[src/rtl/xb_stream_pkg.sv]
// Shared types and defaults for the Xillybus read-stream source.
// Build option: XB_READ_STREAM_DROP_CNT_EN adds the drop_cnt output to the top.
package xb_stream_pkg;

    typedef enum logic [1:0] {
        CLOSED = 2'd0,
        STREAM = 2'd1,
        DRAIN  = 2'd2,
        EOF    = 2'd3
    } xb_state_e;

    localparam int XB_DATA_W       = 32;
    localparam int XB_DEPTH_LOG2   = 4;
    localparam int XB_AFULL_MARGIN = 2;

endpackage

[src/rtl/xb_sync_fifo.sv]
// Single-clock FIFO with a registered (non-FWFT) read port and a synchronous flush.
module xb_sync_fifo
    import xb_stream_pkg::*;
#(
    parameter int DEPTH_LOG2   = XB_DEPTH_LOG2,
    parameter int DATA_W       = XB_DATA_W,
    parameter int AFULL_MARGIN = XB_AFULL_MARGIN
) (
    input  logic              clk,
    input  logic              rst,
    input  logic              i_flush,
    input  logic              i_wr_en,
    input  logic [DATA_W-1:0] i_wr_data,
    input  logic              i_rd_en,
    output logic [DATA_W-1:0] o_rd_data,
    output logic              o_full,
    output logic              o_afull,
    output logic              o_empty
);

    localparam int DEPTH = 1 << DEPTH_LOG2;
    localparam logic [DEPTH_LOG2:0] DEPTH_C  = {1'b1, {DEPTH_LOG2{1'b0}}};
    localparam logic [DEPTH_LOG2:0] MARGIN_C = (DEPTH_LOG2+1)'(AFULL_MARGIN);

    logic [DATA_W-1:0]     r_mem [DEPTH];
    logic [DEPTH_LOG2-1:0] r_wptr;
    logic [DEPTH_LOG2-1:0] r_rptr;
    logic [DEPTH_LOG2:0]   r_count;
    logic [DATA_W-1:0]     r_rd_data;
    logic [DEPTH_LOG2:0]   w_free;
    logic                  w_wr;
    logic                  w_rd;

    // Flags come straight from the registered count, so a same-cycle read never frees a slot.
    assign o_full    = (r_count == DEPTH_C);
    assign o_empty   = (r_count == '0);
    assign w_free    = DEPTH_C - r_count;
    assign o_afull   = (w_free <= MARGIN_C);
    assign o_rd_data = r_rd_data;

    assign w_wr = i_wr_en && !o_full  && !i_flush;
    assign w_rd = i_rd_en && !o_empty && !i_flush;

    always_ff @(posedge clk) begin
        if (w_wr) begin
            r_mem[r_wptr] <= i_wr_data;
        end
    end

    always_ff @(posedge clk or posedge rst) begin
        if (rst) begin
            r_wptr    <= '0;
            r_rptr    <= '0;
            r_count   <= '0;
            r_rd_data <= '0;
        end else if (i_flush) begin
            r_wptr  <= '0;
            r_rptr  <= '0;
            r_count <= '0;
        end else begin
            if (w_wr) begin
                r_wptr <= r_wptr + 1'b1;
            end
            if (w_rd) begin
                r_rptr    <= r_rptr + 1'b1;
                r_rd_data <= r_mem[r_rptr];
            end
            case ({w_wr, w_rd})
                2'b10:   r_count <= r_count + 1'b1;
                2'b01:   r_count <= r_count - 1'b1;
                default: r_count <= r_count;
            endcase
        end
    end

endmodule

[src/rtl/xb_read_stream_src.sv]
// Producer-side source for one Xillybus read pipe: open/close gating, drain and EOF.
// Build option: XB_READ_STREAM_DROP_CNT_EN adds a saturating drop_cnt output.
module xb_read_stream_src
    import xb_stream_pkg::*;
#(
    parameter int DEPTH_LOG2   = XB_DEPTH_LOG2,
    parameter int DATA_W       = XB_DATA_W,
    parameter int AFULL_MARGIN = XB_AFULL_MARGIN
) (
    input  logic              bus_clk,
    input  logic              bus_rst,
    input  logic              smp_valid,
    input  logic [DATA_W-1:0] smp_data,
    input  logic              smp_last,
    output logic              smp_full,
    output logic              smp_afull,
    output logic              smp_drop,
`ifdef XB_READ_STREAM_DROP_CNT_EN
    output logic [15:0]       drop_cnt,
`endif
    input  logic              xb_open,
    input  logic              xb_rden,
    output logic [DATA_W-1:0] xb_data,
    output logic              xb_empty,
    output logic              xb_eof
);

    xb_state_e r_state;
    xb_state_e w_state_nxt;
    logic      r_drop;
    logic      w_live;
    logic      w_fifo_empty;
    logic      w_rd;
    logic      w_wr;
    logic      w_flush;

    assign w_live   = (r_state == STREAM) || (r_state == DRAIN);
    assign xb_empty = w_fifo_empty || !w_live;
    assign xb_eof   = (r_state == EOF);
    assign w_rd     = xb_rden && !xb_empty;
    assign w_wr     = smp_valid && !smp_full && (r_state == STREAM);
    // CLOSED keeps the FIFO flushed, so a close discards everything one cycle after open falls.
    assign w_flush  = (r_state == CLOSED);
    assign smp_drop = r_drop;

    xb_sync_fifo #(
        .DEPTH_LOG2   (DEPTH_LOG2),
        .DATA_W       (DATA_W),
        .AFULL_MARGIN (AFULL_MARGIN)
    ) u_fifo (
        .clk       (bus_clk),
        .rst       (bus_rst),
        .i_flush   (w_flush),
        .i_wr_en   (w_wr),
        .i_wr_data (smp_data),
        .i_rd_en   (w_rd),
        .o_rd_data (xb_data),
        .o_full    (smp_full),
        .o_afull   (smp_afull),
        .o_empty   (w_fifo_empty)
    );

    always_ff @(posedge bus_clk or posedge bus_rst) begin
        if (bus_rst) begin
            r_state <= CLOSED;
            r_drop  <= 1'b0;
        end else begin
            r_state <= w_state_nxt;
            r_drop  <= smp_valid && !w_wr;
        end
    end

    always_comb begin
        w_state_nxt = r_state;
        case (r_state)
            CLOSED: if (xb_open) w_state_nxt = STREAM;
            STREAM: begin
                if (!xb_open)                w_state_nxt = CLOSED;
                else if (w_wr && smp_last)   w_state_nxt = DRAIN;
            end
            DRAIN: begin
                if (!xb_open)                w_state_nxt = CLOSED;
                else if (w_fifo_empty && !w_rd) w_state_nxt = EOF;
            end
            EOF:    if (!xb_open) w_state_nxt = CLOSED;
            default: w_state_nxt = CLOSED;
        endcase
    end

`ifdef XB_READ_STREAM_DROP_CNT_EN
    logic [15:0] r_drop_cnt;

    always_ff @(posedge bus_clk or posedge bus_rst) begin
        if (bus_rst) begin
            r_drop_cnt <= '0;
        end else if ((r_state == CLOSED) && xb_open) begin
            r_drop_cnt <= '0;
        end else if (r_drop && (r_drop_cnt != 16'hFFFF)) begin
            r_drop_cnt <= r_drop_cnt + 16'd1;
        end
    end

    assign drop_cnt = r_drop_cnt;
`endif

endmodule

[config.mk]
export PLATFORM = ihp-sg13g2
export DESIGN_NAME = xb_read_stream_src
export DESIGN_NICKNAME = d
export VERILOG_FILES = /design/src/rtl/xb_stream_pkg.sv /design/src/rtl/xb_sync_fifo.sv /design/src/rtl/xb_read_stream_src.sv
export SDC_FILE = /design/constraint.sdc
export NUM_CORES = 1
export LEC_CHECK = 0
export ABC_AREA = 1
export BUFFER_PORTS_ARGS = -buffer_cell sg13g2_buf_2
export CORE_ASPECT_RATIO = 1.1
export CORE_MARGIN = 18
export CORE_UTILIZATION = 35
export CTS_BUF_LIST = sg13g2_buf_4 sg13g2_buf_8 sg13g2_buf_16
export DETAILED_ROUTE_END_ITERATION = 8
export GPL_ROUTABILITY_DRIVEN = 0
export SKIP_CTS_REPAIR_TIMING = 1
export SLEW_MARGIN = 20
export SYNTH_ARGS = -nofsm -noshare
export SYNTH_HDL_FRONTEND = slang
export SYNTH_SLANG_ARGS = --single-unit
export TNS_END_PERCENT = 10
[constraint.sdc]
create_clock -name bus_clk -period 1.5 [get_ports bus_clk]
set_clock_uncertainty 0.2 [all_clocks]
set_input_delay 0.3 -clock bus_clk [delete_from_list [all_inputs] [get_ports bus_clk]]
set_output_delay 0.3 -clock bus_clk [all_outputs]
set_load 0.05 [all_outputs]
# After elaboration in Yosys (flattened, before gate mapping)
# Memories as Yosys holds them, arrays and structs flattened. A register that Yosys moved wholly into a read port is not among the register bits.
# Index checks and enable logic that the tools add are counted.
[totals]
ramBits = 512
output_inout_bits = 37
n_memories = 1
inputBits = 38
register_bits = 16
elab_cells = 64
[mem_list]
columns = ["memory", "words", "word_bits", "read_ports", "rd_ports_with_merged_regs", "wr", "line", "rtl"]
rows = [
  ["u_fifo.r_mem", 16, 32, 1, 1, 1, "xb_sync_fifo.sv:25", "logic [DATA_W-1:0] r_mem [DEPTH];"],
]
[classes]
n_reduce_logical = 26
add_sub_neg = 5
mux = 15
n_bitwise = 1
magnitude_cmp = 1
eq_ne = 10
[ops]
columns = ["cell", "count"]
rows = [
  ["two-way mux 4 bit", 4],
  ["two-way mux 2 bit", 6],
  ["logical AND 1 bit", 10],
  ["one-hot mux 5 bit (2 select lines)", 1],
  ["adder 4 x 1 -> 4 bit (second input constant)", 2],
  ["one-hot mux 2 bit (4 select lines)", 1],
  ["zero test 1 bit", 7],
  ["== test 2 bit (second input constant)", 3],
  ["inequality test 3 x 2 -> 1 bit (second input constant)", 2],
  ["adder 5 x 1 -> 5 bit (second input constant)", 1],
  ["== test 5 bit (second input constant)", 1],
  ["less-or-equal comparator 5 x 2 -> 1 bit (second input constant)", 1],
  ["zero test 5 bit", 1],
  ["two-way mux 5 bit", 1],
  ["subtractor 5 x 1 -> 5 bit (second input constant)", 1],
  ["subtractor 5 bit (first input constant)", 1],
  ["== test 2 x 1 -> 1 bit (second input constant)", 2],
  ["inequality test 2 bit (second input constant)", 2],
  ["AND reduction 4 bit", 1],
  ["nonzero test 2 bit", 2],
  ["nonzero test 3 bit", 1],
  ["zero test 2 bit", 1],
  ["logical OR 1 bit", 2],
  ["two-way mux 1 bit", 2],
  ["2 further kinds", 2],
]

# Logic depth before layout (Yosys ltp)
# Gate-level depths: netlist of run 1.
[depth]
depth_word = 11
depth_mapped = 16
depth_no_buf = 14

# Hierarchy
# Synthesis of run 1 repeated with hierarchy kept, for this count alone.
[hier_totals]
hier_cells = 2876
hier_area_um2 = 46763.1
[modules_own_cells]
columns = ["mod", "seq_area_each_um2", "cells_each", "instances", "area_per_inst_um2"]
rows = [
  ["xb_sync_fifo", 27286.8, 2845, 1, 46349.5],
  ["xb_read_stream_src", 147.0, 31, 1, 413.7],
]

# Worst setup path after synthesis of run 1
# OpenSTA, ideal clock, no wires.
[synth_timing]
path_kind = "register to register"
start = "register r_state[1]"
end = "register u_fifo.r_count[4]"
setup_slack_ps = -128
stages_incl_launch_ff = 17
period_less_slack_ps = 1628
required_ps = 1183
n_path_buf = 2
arrival_ps = 1311
setup_ps = 117
cell_sequence = "dfrbpq_1 -> buf_8 -> nand2_2 -> inv_2 -> nor2_2 -> nand2_2 -> nor2b_2 -> buf_8 -> nand2_2 -> nor2_2 -> nor2_2 -> nor2b_2 -> nand2_2 -> nand2_2 -> nand2_2 -> nand3_1 -> nand2_1"
[synth_between]
elab_chain_len = 11
elab_cells_between_ends = 19
cone_classes = "4 x eq/ne; 2 x mux; 13 x reduce/logical"
[synth_lines]
columns = ["item", "line", "rtl"]
rows = [
  ["start, declared", "xb_read_stream_src.sv:28", "xb_state_e r_state;"],
  ["start signal, assigned", "xb_read_stream_src.sv:68", "r_state <= w_state_nxt;"],
  ["== test 2 x 1 -> 1 bit or == test 2 bit (tied branches)", "xb_read_stream_src.sv:37", "assign w_live = (r_state == STREAM) || (r_state == DRAIN);"],
  ["logical OR 1 bit (*)", "xb_read_stream_src.sv:37", ""],
  ["zero test 1 bit (*)", "xb_read_stream_src.sv:38", "assign xb_empty = w_fifo_empty || !w_live;"],
  ["logical OR 1 bit (*)", "xb_read_stream_src.sv:38", ""],
  ["via xb_empty", "xb_read_stream_src.sv:24", "output logic xb_empty,"],
  ["zero test 1 bit (*)", "xb_read_stream_src.sv:40", "assign w_rd = xb_rden && !xb_empty;"],
  ["logical AND 1 bit (*)", "xb_read_stream_src.sv:40", ""],
  ["logical AND 1 bit (*) (2 in series)", "xb_sync_fifo.sv:42", "assign w_rd = i_rd_en && !o_empty && !i_flush;"],
  ["== test 2 x 1 -> 1 bit or == test 2 bit (tied branches)", "xb_sync_fifo.sv:68", "case ({w_wr, w_rd})"],
  ["one-hot mux 5 bit (2 select lines)", "xb_sync_fifo.sv:68", ""],
  ["two-way mux 5 bit", "xb_sync_fifo.sv:56", "end else if (i_flush) begin"],
  ["end signal, assigned", "xb_sync_fifo.sv:69", "2'b10: r_count <= r_count + 1'b1;"],
  ["end signal, assigned", "xb_sync_fifo.sv:70", "2'b01: r_count <= r_count - 1'b1;"],
  ["end signal, assigned", "xb_sync_fifo.sv:71", "default: r_count <= r_count;"],
  ["end, declared", "xb_sync_fifo.sv:28", "logic [DEPTH_LOG2:0] r_count;"],
]
# The timed path passes the listed nets; every way through them passes the cells marked *.
# A chain may end at the register's enable or synchronous reset.

# Worst setup path in the final report of run 1
[layout_timing]
start = "register u_fifo.r_count[0]"
end = "memory u_fifo.r_mem[7][26] in the netlist's numbering"
[layout_between]
elab_chain_len = 8
[layout_lines]
columns = ["item", "line", "rtl"]
rows = [
  ["== test 5 bit (*)", "xb_sync_fifo.sv:35", "assign o_full = (r_count == DEPTH_C);"],
  ["zero test 1 bit (*)", "xb_sync_fifo.sv:41, xb_read_stream_src.sv:41", ""],
  ["logical AND 1 bit (2 in series)", "xb_read_stream_src.sv:41", "assign w_wr = smp_valid && !smp_full && (r_state == STREAM);"],
  ["logical AND 1 bit (*) (2 in series)", "xb_sync_fifo.sv:41", "assign w_wr = i_wr_en && !o_full && !i_flush;"],
  ["two-way mux 1 bit (*)", "xb_sync_fifo.sv:45", "if (w_wr) begin"],
  ["two-way mux 1 bit (implied by the code) (*)", "xb_sync_fifo.sv:46", "r_mem[r_wptr] <= i_wr_data;"],
  ["end, declared", "xb_sync_fifo.sv:25", ""],
]
# Every way passes the cells marked *; elsewhere a longest branch is shown, timed or not.

==> results of run 1 <==
## layout by cell type (no fill, tap or decap), types with 45 or more instances in the layout
cell and instances:
sg13g2_buf_1 170, sg13g2_buf_16 135, sg13g2_buf_2 158, sg13g2_buf_4 124
sg13g2_buf_8 113, sg13g2_dfrbpq_1 554, sg13g2_inv_1 107, sg13g2_nand2_1 539
sg13g2_nor2_1 275, sg13g2_nor3_2 45, sg13g2_nor4_2 55, sg13g2_o21ai_1 693
sg13g2_tiehi 512
## cell families after synthesis
kind of cell / after synthesis / share of synthesized area
AO/OA/AOI/OAI: 777 / 0.1526
XOR/XNOR: 2 / 0.0006180
buffers and inverters: 362 / 0.07292
flip-flops: 560 / 0.5840
other: 1 / 0.0001545
AND/OR/NAND/NOR: 1122 / 0.1897
## routing by layer
metal / vias up / routed length, µm / GRT usage
Metal1: 11340 / - / -
Metal2: 10080 / 56890 / 0.2008
Metal3: 422 / 46350 / 0.1333
Metal4: 2 / 3196 / 0.002522
Metal5: - / 33 / 0
## how the worst max path moves through the flow
stage                                  from                    to  slack (ns)
after global placement     u_fifo.r_rptr[0]  u_fifo.o_rd_data[28]       -0.26
after global routing      u_fifo.r_count[0]   u_fifo.r_mem[7][26]       -0.23
after detailed placement   u_fifo.r_rptr[0]  u_fifo.o_rd_data[31]       -0.48
after floorplan                  r_state[1]     u_fifo.r_count[4]       -0.09
after CTS                  u_fifo.r_rptr[0]  u_fifo.o_rd_data[31]       -0.49
final                     u_fifo.r_count[0]   u_fifo.r_mem[7][26]       -0.11
## power by group through the flow
stage / Clock, W / Sequential, W / Combinational [W]
floorplan: 0 / 0.0235 / 0.00387
global placement: 0 / 0.0232 / 0.00695
detailed placement: 0 / 0.0232 / 0.00706
CTS: 0.0141 / 0.0230 / 0.00710
global route: 0.0147 / 0.0231 / 0.00893
finish: 0.0140 / 0.0230 / 0.00820
## area by class of cell
cell class,count,area [µm²],area share
Clock buffer,97,4400,0.07051
Timing Repair Buffer,612,9003,0.1443
Inverter,118,698.5,0.01119
Tie cell,512,3716,0.05955
Multi-Input combinational cell,1901,17140,0.2746
Sequential cell,560,27440,0.4398
## registers in the layout, summed over array words and instances, names as in the netlist
signal and count:
u_fifo.r_mem 512, u_fifo.o_rd_data 32, r_state 2, u_fifo.r_wptr 4, smp_drop 1, u_fifo.r_count 5, u_fifo.r_rptr 4
## Yosys cell counts
master           count  area (µm²)
sg13g2_a21oi_1      45       408.2
sg13g2_inv_1       112       609.6
sg13g2_nor2_2       13       141.5
sg13g2_buf_1        76       551.6
sg13g2_buf_4        48       696.7
sg13g2_nor2_1      293        2126
sg13g2_o21ai_1     693        6287
sg13g2_buf_8        29       684.0
sg13g2_nor2b_2       2       25.40
sg13g2_buf_2        91       825.6
sg13g2_inv_8         1       18.14
sg13g2_nor3_1       64       580.6
sg13g2_inv_2         4       29.03
sg13g2_xnor2_1       2       29.03
sg13g2_a221oi_1      1       14.52
sg13g2_nor2b_1       2       18.14
sg13g2_nand2_1     551        3999
sg13g2_nor4_1       89       968.9
sg13g2_a21oi_2       1       14.52
sg13g2_nand4_1      13       141.5
sg13g2_tiehi         1       7.258
sg13g2_nor3_2        3       48.99
sg13g2_a22oi_1      13       141.0
sg13g2_nand3_1      39       353.8
sg13g2_nand3b_1      2       25.40
sg13g2_nand2b_1     42       381.0
sg13g2_dfrbpq_1    560       27430
sg13g2_inv_4         1       10.89
sg13g2_nand2_2       9       97.98
sg13g2_a21o_1       24       304.8
## stage by stage
stage	TNS, ns	setup slack, ns
after CTS	-38.54	-0.4877
after global routing	-62.25	-0.2250
after detailed placement	-53.13	-0.4816
after floorplan	-0.2056	-0.08652
final	-8.522	-0.1053
after global placement	-42.93	-0.2552
## worst reg2reg max path: cells and delay by family, from the launching register on
| family | cells | stage delay (ns) |
|---|---|---|
| AO/OA/AOI/OAI | 1 | 0.09 |
| buffers and inverters | 4 | 0.42 |
| flip-flops | 1 | 0.18 |
| AND/OR/NAND/NOR | 6 | 0.59 |
==> results.md, run 1 <==
Worst setup path:
- For the worst setup path, the data arrival time is 1.60 ns.
- For this run, the slowest stage of the critical path takes 0.18 ns.
- The required time of the critical path is 1.50 ns.
- The reg-to-reg critical path startpoint is u_fifo.r_count[0].
- The worst setup path is captured at a flop.
- The slowest cell on the critical path is sg13g2_dfrbpq_1.
- Counting cells, the worst reg-to-reg path comes to 11.
- The worst setup path is launched from a flop.
- The critical path start-end classification is flop to flop.
- Of all nets on the critical path, the largest fanout is 5.
- The endpoint identified for the worst register-to-register timing path is u_fifo.r_mem[7][26].
- In this run the register-to-register setup slack is -0.11 ns.
- The critical path crosses 11 cells after its start point.
- Traced cell by cell, the critical path runs through nor2_2 > nand3_1 > nand3_1 > buf_8 > inv_8 > nand2_2 > nor2_2 > nand2_2 > buf_2 > buf_1 > o21ai_1.
- The buffer and inverter count on the worst path is 4.
- The kind of cell with the highest combined delay along the critical path is simple AND/OR/NAND/NOR gates.

Pwr:
- The proportion of total power due to net switching is 0.2178.
- The leakage power total is 4856 nW.
- The clock network power share is 0.310.
- The total internal power is 0.03540 W.
- The part of the power in combinational logic is 0.181.
- The total power density per cell area is 725.5 nW/µm².
- In this run the power spent charging and discharging nets is 0.009860 W.
- The share of total power dissipated in sequential elements is 0.509.
- Across the VDD grid, the largest voltage drop is 22750 µV.
- The power after layout is 0.04527 W.

Clock tree:
- The CTS tree is built.
- The maximum clock insertion buffer count is 3.
- The clock latency on the worst-skew pair is 0.34 ns.
- The clock tree synthesis step divided the H-tree into 4 levels.
- After clock tree synthesis, the clock-pin slew on the worst setup and hold paths is 0.03 ns.
- Buffers inserted during clock tree synthesis total 87.
- The TritonCTS sink count is 560.
- The tree is rooted in a sg13g2_buf_16.

Floorplan:
- The floorplan step defined a die boundary enclosing 161900 µm².
- The core region area is 133200 µm².
- The width of the die is 385.3 µm.
- Pin placement for this block handled 75 I/O pins.
- The starting density of the core is 0.3526.
- The number of tap cells inserted is 0.
- Row generation in the floorplan step produced 101 rows.
- The die height is 420.2 µm.

Job:
- The number of max-capacitance violations reported is 0.

Synthesis:
- The count of different cell masters after synthesis is 30.
- The total standard cell area after synthesis is 46970 µm².
- The sequential fraction of the synthesis area is 0.5840.
- The synthesized area per cell is 16.63 µm².
- For this run, the number of Yosys warnings is 1.
- The post-synthesis sequential element count is 560.
- The number of standard cells after synthesis is 2824.

Timing:
- The number of max-fanout violations in the final report is 1.
- The maximum frequency from static timing analysis is 0.6229 GHz.
- After layout, the worst setup slack is -0.1053 ns.
- The setup violation total in the final timing report is 269.
- The number of slew-limit violations in the final report was 0.
- Of the available clock period, the critical path in the final layout requires 1.070.
- The final hold violation count is 0.
- Setup repair after global routing could not meet its margin everywhere.
- The worst-case headroom to the max-slew limit is 0.8995.
- The worst-margin pin slew is 0.2521 ns.
- Counting I/O delays and the setup requirement, the final critical path takes 1.605 ns.
- Across all hold checks on the routed design, the worst slack comes to 0.03432 ns.

Finish:
- The post-layout instance count excluding filler cells is 3800.
- In the final layout, the share of cells above drive strength 1 is 0.1855.
- The share of the core filled with cells is 0.4684.
- The final-stage net count is 3830.
- Compared with the post-synthesis result, the final layout area differs by 32.84%.
- After routing the design area is 62400 µm².
- The layout filler cell count is 7679.
- The number of antenna cells inserted is 0.

Route:
- The DRC violations left is 0.
- For this run, the detailed router's first-pass iteration total came to 5.
- After detailed routing, the number of vias per cell comes to 5.747.
- The routed design has 106500 µm of wire.
- After detailed routing, the average wire length per cell comes to 28.02 µm.
- The detail route stage leaves a number of antenna-violating nets equal to 0.
- For this block, the via count after detailed routing is 21840.
- The first-iteration detailed-routing DRC count is 1077.

Outcome:
- The run finished, with violations left.
- The final reports fail on fanout limit, setup timing.

Place:
- The post-placement cell count is 3665.
- The count of input and output buffers is 74.
- The HPWL after detailed placement is 77940 µm.
- The total placed instance area is 55110 µm².

Global routing:
- The pin count of the biggest net entering global routing is 17.
- In the global route stage, overall resource usage came out at 0.08256.
- The initial antenna violation count was 1.
- The number of global-route vias before repair is 21550.
- The leftover overflow at the end of global routing is 0.
- The first global-routing pass estimated 157000 µm of wire.

Hold path:
- The end point of the worst hold path is u_fifo.r_mem[5][21].
- The worst min-delay path startpoint is smp_data[21].
- The path class of the lowest-slack min-delay path is input port to flop.
- The worst hold path depth is 3.
(Power assumes the default switching activity.)
==> run 2: changes to the inputs <==
--- a/config.mk
+++ b/config.mk
@@ -6,12 +6,12 @@
 export NUM_CORES = 1
 export LEC_CHECK = 0
 export ABC_AREA = 1
-export BUFFER_PORTS_ARGS = -buffer_cell sg13g2_buf_2
 export CORE_ASPECT_RATIO = 1.1
 export CORE_MARGIN = 18
 export CORE_UTILIZATION = 35
 export CTS_BUF_LIST = sg13g2_buf_4 sg13g2_buf_8 sg13g2_buf_16
 export DETAILED_ROUTE_END_ITERATION = 8
+export DONT_BUFFER_PORTS = 1
 export GPL_ROUTABILITY_DRIVEN = 0
 export SKIP_CTS_REPAIR_TIMING = 1
 export SLEW_MARGIN = 20
==> run 2 against run 1 <==
The run still ends with fanout limit, setup timing unresolved. Fmax is 0.99% lower. Wire length is 1.5% lower. Clock power hardly changed. Final area is 2.4% lower. Worst setup slack worse by 0.016 ns. Global-route usage is 0.073 points lower. Combinational power is 20% lower. Worst hold slack better by 0.0011 ns. Die area stayed put. Final cell count is 2.0% lower. Sequential share of layout area is 1.1 points higher. Critical path type unchanged. Critical endpoint is now u_fifo.r_mem[8][3]. Largest power group unchanged. Highest routed layer unchanged.
==> results.md, run 2 (synthesis results as in run 1) <==
Pwr:
- The relative contribution of sequential cells to total power is 0.535 (+0.026).
- The part of the power in combinational logic is 0.148 (-0.033).
- The total power density per cell area is 726.8 nW/µm² (+0.18%).
- The proportion of total power due to net switching is 0.2166 (-0.001253).
- The clock network power share is 0.318 (+0.008).
- The switching power of the nets came to 0.009585 W (-2.8%).
- The worst supply voltage drop on vdd was 16600 µV (-27%).
- The leakage power total was 4936 nW (+1.7%).
- The total internal power is 0.03467 W (-2.1%).

Clock tree:
- The clock transition at the register clock pins on the worst setup and hold paths after CTS is 0.03 ns (about the same).
- The CTS tree is built.
- The total number of H-tree levels came to 4 (unchanged).
- The number of buffers inserted during clock tree synthesis came to 87 (unchanged).
- The cell sitting at the root of the clock tree is a sg13g2_buf_16.
- The clock latency on the worst-skew pair is 0.33 ns (about the same).
- The TritonCTS sink count is 560 (unchanged).
- The maximum clock insertion buffer count is 3 (unchanged).

Floorplan:
- The starting density of the core is 0.3526 (unchanged).
- The core region area is 133200 µm² (unchanged).
- The width of the die came to 385.3 µm (unchanged).
- The number of placement rows was 101 (unchanged).
- The die height came to 420.2 µm (unchanged).
- The number of placed I/O pins is 75 (unchanged).
- The number of tap cells inserted is 0 (unchanged).
- The full die area was 161900 µm² (unchanged).

Worst setup path:
- The required time of the critical path came to 1.49 ns (about the same).
- The data arrival at the endpoint of the critical path is 1.61 ns (about the same).
- The largest stage delay on the critical path came to 0.19 ns (about the same).
- The critical path start-end classification is flop to flop.
- The slowest cell on the critical path is sg13g2_dfrbpq_2.
- STA classifies the critical path startpoint as a flop.
- The endpoint class of the critical path is a flop.
- The signal on the critical path passes through inv_2 > nor2_2 > nand3_1 > buf_8 > nor3_2 > buf_1 > nand2_2 > buf_8 > buf_16 > buf_16 > o21ai_1.
- The critical-path maximum fanout came to 8 (+3).

Job:
- The number of max-capacitance violations reported is 0 (unchanged).

Global routing:
- The leftover overflow at the end of global routing is 0 (unchanged).
- The first-pass GRT wire length is 155600 µm (-0.84%).
- The initial antenna violation count is 0 (-1).
- The number of global-route vias before repair is 21410 (-0.67%).
- The combined global-route utilization of all metal layers was 0.08183 (-0.0007310).
- The pin count of the biggest net entering global routing came to 17 (unchanged).

Timing:
- The maximum frequency from static timing analysis came to 0.6168 GHz (-0.99%).
- The final hold violation count was 0 (unchanged).
- The setup violation total in the final timing report came to 375 (+39%).
- The worst hold-check slack is 0.03547 ns (+0.001148 ns).
- The shortest clock period the worst path allows after layout is 1.621 ns (+0.01602 ns).
- The worst setup slack after layout was -0.1213 ns (-0.01602 ns).
- The worst-margin pin slew was 0.3273 ns (+0.07524 ns).
- The number of slew-limit violations in the final report is 0 (unchanged).
- The number of max-fanout violations in the final report is 1 (unchanged).
- The worst-case headroom to the max-slew limit is 0.8695 (-0.03001).
- Setup repair after global routing could not meet its margin everywhere.
- The final period utilization is 1.081 (+0.01068).

Route:
- The post-detailed-routing wire length is 104900 µm (-1.5%).
- The DRC violations left is 0 (unchanged).
- The first-pass iteration count of the detailed router is 5 (unchanged).
- The first-iteration detailed-routing DRC count was 1117 (+3.7%).
- The total number of vias is 21710 (-0.61%).
- The number of vias per cell after detailed routing was 5.829 (+1.4%).
- The number of nets with antenna violations after routing came to 0 (unchanged).
- The routed wire length per instance is 28.17 µm (+0.54%).

Place:
- The count of input and output buffers is 0 (-100%).
- The HPWL after detailed placement is 76740 µm (-1.5%).

Finish:
- Leaving out fill and tap cells, the most frequent cell in the layout is sg13g2_o21ai_1.
- The ratio of cells with drive above 1 in the final layout is 0.1399 (-0.04562).
- The share of the core filled with cells came to 0.4571 (-0.01128).
- The final-stage net count came to 3754 (-2.0%).
- More flip-flops sit in one register than any other, and that register is u_fifo.r_mem.
- The flip-flop count of the largest register after layout is 512 (unchanged).
- The library cells used most frequently in the layout, excluding fill and tap cells, are sg13g2_o21ai_1 (693), sg13g2_dfrbpq_1 (556), sg13g2_nand2_1 (528).
- The growth of design area from synthesis to finish is 29.64%.
- The number of antenna cells inserted is 0 (unchanged).

Hold path:
- The min-delay analysis places its worst path in the category input port to asynchronous set/reset pin.

Outcome:
- The checks that failed: fanout limit, setup timing.
- The run finished, with violations left.
[run 2: cell count changes in the layout (fill, tap and decap cells not counted), sizes merged]
cell,before,now
dlygate4sd3,9,26
buf,700,607
[run 2: final timing paths]
kind | to | cells after the start | slack (ns) | start
max reg2reg | u_fifo.r_mem[8][3] | 11 | -0.12 | r_state[0]
min in group bus_clk | u_fifo.r_mem[3][3] | 3 | 0.06 | smp_data[3]
min | u_fifo.r_rptr[3] | 1 | 0.04 | bus_rst
max in group asynchronous | u_fifo.o_rd_data[12] | 3 | 0.68 | bus_rst
min reg2reg | u_fifo.r_mem[14][2] | 2 | 0.09 | u_fifo.r_mem[14][2]
max | u_fifo.r_mem[8][3] | 11 | -0.12 | r_state[0]
[run 2: area by class of cell]
class,instances,area (µm²)
multi-input cells,1901,16500
repair buffers,536,8152
inverters,118,691.3
flip-flops and latches,560,27440
clock buffers,97,4400
tie cells,512,3716
fillers,7715,72330
[run 2: stage by stage]
step	TNS [ns]	setup WS (ns)	total power, W	area [µm²]	cells
floorplan	-0.2056	-0.08652	0.02739	50690	3335
global placement	-40.80	-0.2707	0.02981	54070	3578
detailed placement	-40.38	-0.2531	0.02992	54070	3578
CTS	-53.45	-0.2842	0.04392	58470	3675
global route	-71.19	-0.2371	0.04571	60900	3724
finish	-17.16	-0.1213	0.04426	60900	3724
[run 2: routing by layer]
metal	global-route usage	vias to the layer above	routed length [µm]
Metal1	-	11180	-
Metal2	0.2022	10040	56010
Metal3	0.1306	481	45170
Metal4	0.001287	6	3648
Metal5	0	-	81
[run 2: worst max-delay path, delay by kind of cell, from the launching register on]
| family | cells | cell delay (ns) |
|---|---|---|
| buffers and inverters | 6 | 0.56 |
| AND/OR/NAND/NOR | 4 | 0.41 |
| flip-flops | 1 | 0.19 |
| AO/OA/AOI/OAI | 1 | 0.09 |
[run 2: power groups by stage]
stage                     logic, W  registers, W  clock network, W
after floorplan            0.00387        0.0235                 0
after global placement     0.00598        0.0238                 0
after detailed placement   0.00606        0.0239                 0
after CTS                  0.00610        0.0237            0.0141
after global routing       0.00724        0.0238            0.0147
final                      0.00654        0.0237            0.0141
==> run 3: changes to the inputs <==
--- a/config.mk
+++ b/config.mk
@@ -7,12 +7,12 @@
 export LEC_CHECK = 0
 export ABC_AREA = 1
 export CORE_ASPECT_RATIO = 1.1
-export CORE_MARGIN = 18
 export CORE_UTILIZATION = 35
 export CTS_BUF_LIST = sg13g2_buf_4 sg13g2_buf_8 sg13g2_buf_16
 export DETAILED_ROUTE_END_ITERATION = 8
 export DONT_BUFFER_PORTS = 1
 export GPL_ROUTABILITY_DRIVEN = 0
+export PLACE_DENSITY = 0.55
 export SKIP_CTS_REPAIR_TIMING = 1
 export SLEW_MARGIN = 20
 export SYNTH_ARGS = -nofsm -noshare
==> run 3 against run 2 <==
The run still ends with fanout limit, setup timing unresolved. Register-to-register slack about the same. First-iteration DRC count shrank 9.2%. Global-route usage increased by 0.14 points. Critical path depth stayed put. Clock power is essentially flat. Total power is 0.29% higher. Utilization grew 0.44 points. Die area shrank 0.50%. Combinational power rose by 2%. Wire length up 0.61%. Final cell count up 0.21%.
==> results.md, run 3 (synthesis results as in run 1) <==
Outcome:
- The run finished, with violations left.
- The checks that failed: fanout limit, setup timing.

Floorplan:
- The number of tap cells inserted is 0 (unchanged).
- The full die area came to 161100 µm² (-0.50%).
- The number of placement rows is 101 (unchanged).
- The starting density of the core is 0.3526 (unchanged).
- The number of placed I/O pins is 75 (unchanged).
- The width of the die was 384.3 µm (-0.26%).
- The die height is 419.2 µm (-0.24%).
- The core region area is 133200 µm² (unchanged).

Worst setup path:
- The worst setup path is captured at a flop.
- The required time of the critical path is 1.50 ns (about the same).
- The critical-path maximum fanout is 8 (unchanged).
- The worst setup path is launched from a flop.
- The data arrival at the endpoint of the critical path is 1.64 ns (+0.03 ns).
- The register-to-register setup slack came to -0.13 ns (about the same).
- The reg-to-reg critical path endpoint is u_fifo.r_mem[1][24].
- The signal on the critical path passes through inv_1 > nor2_2 > nand3_1 > buf_8 > inv_8 > nand2_2 > nor2_2 > nand2_2 > buf_4 > buf_8 > o21ai_1.
- The critical path in this run is classified as flop to flop.
- The largest stage delay on the critical path is 0.18 ns (about the same).
- Among cell families on the critical path, the largest total delay comes from simple AND/OR/NAND/NOR gates.
- The reg-to-reg critical path startpoint is r_state[0].
- The buffer and inverter count on the worst path is 5 (-1).
- The worst setup path startpoint is r_state[0].
- On the critical path, the stage with the largest delay is an instance of sg13g2_dfrbpq_1.
- The number of cells traversed by the worst register-to-register path was 11 (unchanged).

Hold path:
- The path with the worst hold slack has its endpoint at u_fifo.r_mem[8][12].
- The worst min-delay path startpoint is u_fifo.r_mem[8][12].
- In this run the worst hold path is classified as flop to flop.
- The worst hold path depth is 2.

Timing:
- The maximum frequency from static timing analysis is 0.6118 GHz (-0.81%).
- The number of max-fanout violations in the final report was 1 (unchanged).
- The worst-margin pin slew was 0.3424 ns (+0.01507 ns).
- The setup violation total in the final timing report was 475 (+27%).
- The worst hold-check slack is 0.08410 ns (+0.04863 ns).
- The shortest clock period the worst path allows after layout is 1.635 ns (+0.01322 ns).
- The worst-case headroom to the max-slew limit came to 0.8634 (-0.006011).
- Setup repair after global routing could not meet its margin everywhere.
- The number of slew-limit violations in the final report is 0 (unchanged).
- The worst setup slack after layout is -0.1346 ns (-0.01322 ns).
- The final hold violation count came to 0 (unchanged).
- The final total negative setup slack is -35.99 ns (-18.83 ns).
- The final period utilization is 1.090 (+0.008811).

Finish:
- The final design area excluding fillers is 61480 µm² (+0.96%).
- The library cells used most frequently in the layout, excluding fill and tap cells, are sg13g2_o21ai_1 (693), sg13g2_dfrbpq_1 (553), sg13g2_nand2_1 (519).
- The layout filler cell count is 7816 (+1.3%).
- The flip-flop count of the largest register after layout is 512 (unchanged).
- The growth of design area from synthesis to finish is 30.88%.
- The share of the core filled with cells is 0.4615 (+0.004372).
- The final-stage net count was 3762 (+0.21%).
- The ratio of cells with drive above 1 in the final layout was 0.1484 (+0.008543).
- The library cell used most frequently in the layout, excluding fill and tap cells, is sg13g2_o21ai_1.
- The number of antenna cells inserted is 0 (unchanged).
- The register ranked first by flip-flop count is u_fifo.r_mem.

Global routing:
- The first-pass GRT wire length is 154300 µm (-0.84%).
- The initial antenna violation count is 0 (unchanged).
- The combined global-route utilization of all metal layers is 0.08322 (+0.001386).
- The pin count of the biggest net entering global routing is 17 (unchanged).
- The leftover overflow at the end of global routing is 0 (unchanged).
- The number of global-route vias before repair was 21000 (-1.9%).

Route:
- The number of vias per cell after detailed routing is 5.662 (-2.9%).
- The post-detailed-routing wire length is 105500 µm (+0.61%).
- The total number of vias is 21130 (-2.7%).
- The number of nets with antenna violations after routing is 0 (unchanged).
- The DRC violations left is 0 (unchanged).
- The routed wire length per instance is 28.28 µm (+0.39%).
- The first-iteration detailed-routing DRC count is 1014 (-9.2%).
- The first-pass iteration count of the detailed router is 5 (unchanged).

Pwr:
- The total internal power is 0.03478 W (+0.32%).
- The clock network power share is 0.317 (about the same).
- The leakage power total is 4888 nW (-0.99%).
- The relative contribution of sequential cells to total power is 0.533 (-0.002).
- The total power density per cell area is 722.0 nW/µm² (-0.66%).
- The proportion of total power due to net switching came to 0.2163 (-0.0002531).
- The switching power of the nets came to 0.009601 W (+0.17%).
- The worst supply voltage drop on vdd is 17550 µV (+5.7%).
- The power after layout is 0.04439 W (+0.29%).
- The part of the power in combinational logic is 0.150 (+0.002).

Clock tree:
- The total number of H-tree levels was 4 (unchanged).
- The TritonCTS sink count is 560 (unchanged).
- The number of buffers inserted during clock tree synthesis is 87 (unchanged).
- The clock transition at the register clock pins on the worst setup and hold paths after CTS is 0.03 ns (about the same).
- The clock latency on the worst-skew pair is 0.34 ns (about the same).
- TritonCTS built the clock tree.
- The maximum clock insertion buffer count is 3 (unchanged).
- The clock root buffer is sg13g2_buf_16.

Place:
- The count of input and output buffers was 0 (unchanged).
- The HPWL after detailed placement is 78290 µm (+2.0%).
- The total placed instance area is 54510 µm² (+0.81%).

Job:
- The number of max-capacitance violations reported came to 0 (unchanged).
[run 3: changes by cell type in the layout (fill, tap and decap cells not counted), moves of 6 or more]
cell	previous run	this run
sg13g2_nor4_2	17	29
sg13g2_nand2_1	528	519
sg13g2_dlygate4sd3_1	26	32
sg13g2_buf_1	190	171
sg13g2_buf_2	88	77
sg13g2_nor3_1	50	56
sg13g2_buf_4	85	105
sg13g2_nand2_2	32	41
sg13g2_buf_8	108	118
sg13g2_nor3_2	17	11
sg13g2_nor4_1	72	60
[run 3: power by group through the flow]
stage	Combinational [W]	Sequential, W	Clock, W
floorplan	0.00387	0.0235	0
global placement	0.00617	0.0238	0
detailed placement	0.00622	0.0239	0
CTS	0.00624	0.0237	0.0142
global route	0.00737	0.0238	0.0147
finish	0.00665	0.0237	0.0141
[run 3: how the worst max path moves through the flow]
stage,to,slack (ns),depth (start not counted)
floorplan,u_fifo.r_count[4],-0.09,16
global placement,u_fifo.r_mem[14][21],-0.22,9
detailed placement,u_fifo.r_mem[14][15],-0.24,9
CTS,u_fifo.r_mem[14][21],-0.26,9
global route,u_fifo.r_mem[7][13],-0.29,11
finish,u_fifo.r_mem[1][24],-0.13,11
[run 3: worst reg2reg max path, stage by stage, from the launching register on]
cell and delay [ns]:
sg13g2_dfrbpq_1 0.18, sg13g2_inv_1 0.06, sg13g2_nor2_2 0.06, sg13g2_nand3_1 0.14
sg13g2_buf_8 0.13, sg13g2_inv_8 0.03, sg13g2_nand2_2 0.06, sg13g2_nor2_2 0.16
sg13g2_nand2_2 0.13, sg13g2_buf_4 0.15, sg13g2_buf_8 0.11, sg13g2_o21ai_1 0.09
[run 3: metal layers]
layer,up-vias,track usage,routed length [µm]
Metal1,11220,-,-
Metal2,9633,0.1985,55990
Metal3,277,0.1386,47430
Metal4,5,0.0007752,2101
Metal5,-,0,28
[run 3: final cells by class]
type	count	area, µm²	area share
inverter	118	682.2	0.01110
clock buffer	97	4400	0.07157
tie	512	3716	0.06044
sequential	560	27450	0.4464
multi-input combinational	1901	16610	0.2701
timing repair buffer	544	8629	0.1404
[run 3: through the flow]
stage / worst slack, ns / instances
detailed placement: -0.2391 / 3586
global placement: -0.2241 / 3585
floorplan: -0.08652 / 3335
finish: -0.1346 / 3732
global route: -0.2945 / 3732
CTS: -0.2641 / 3683
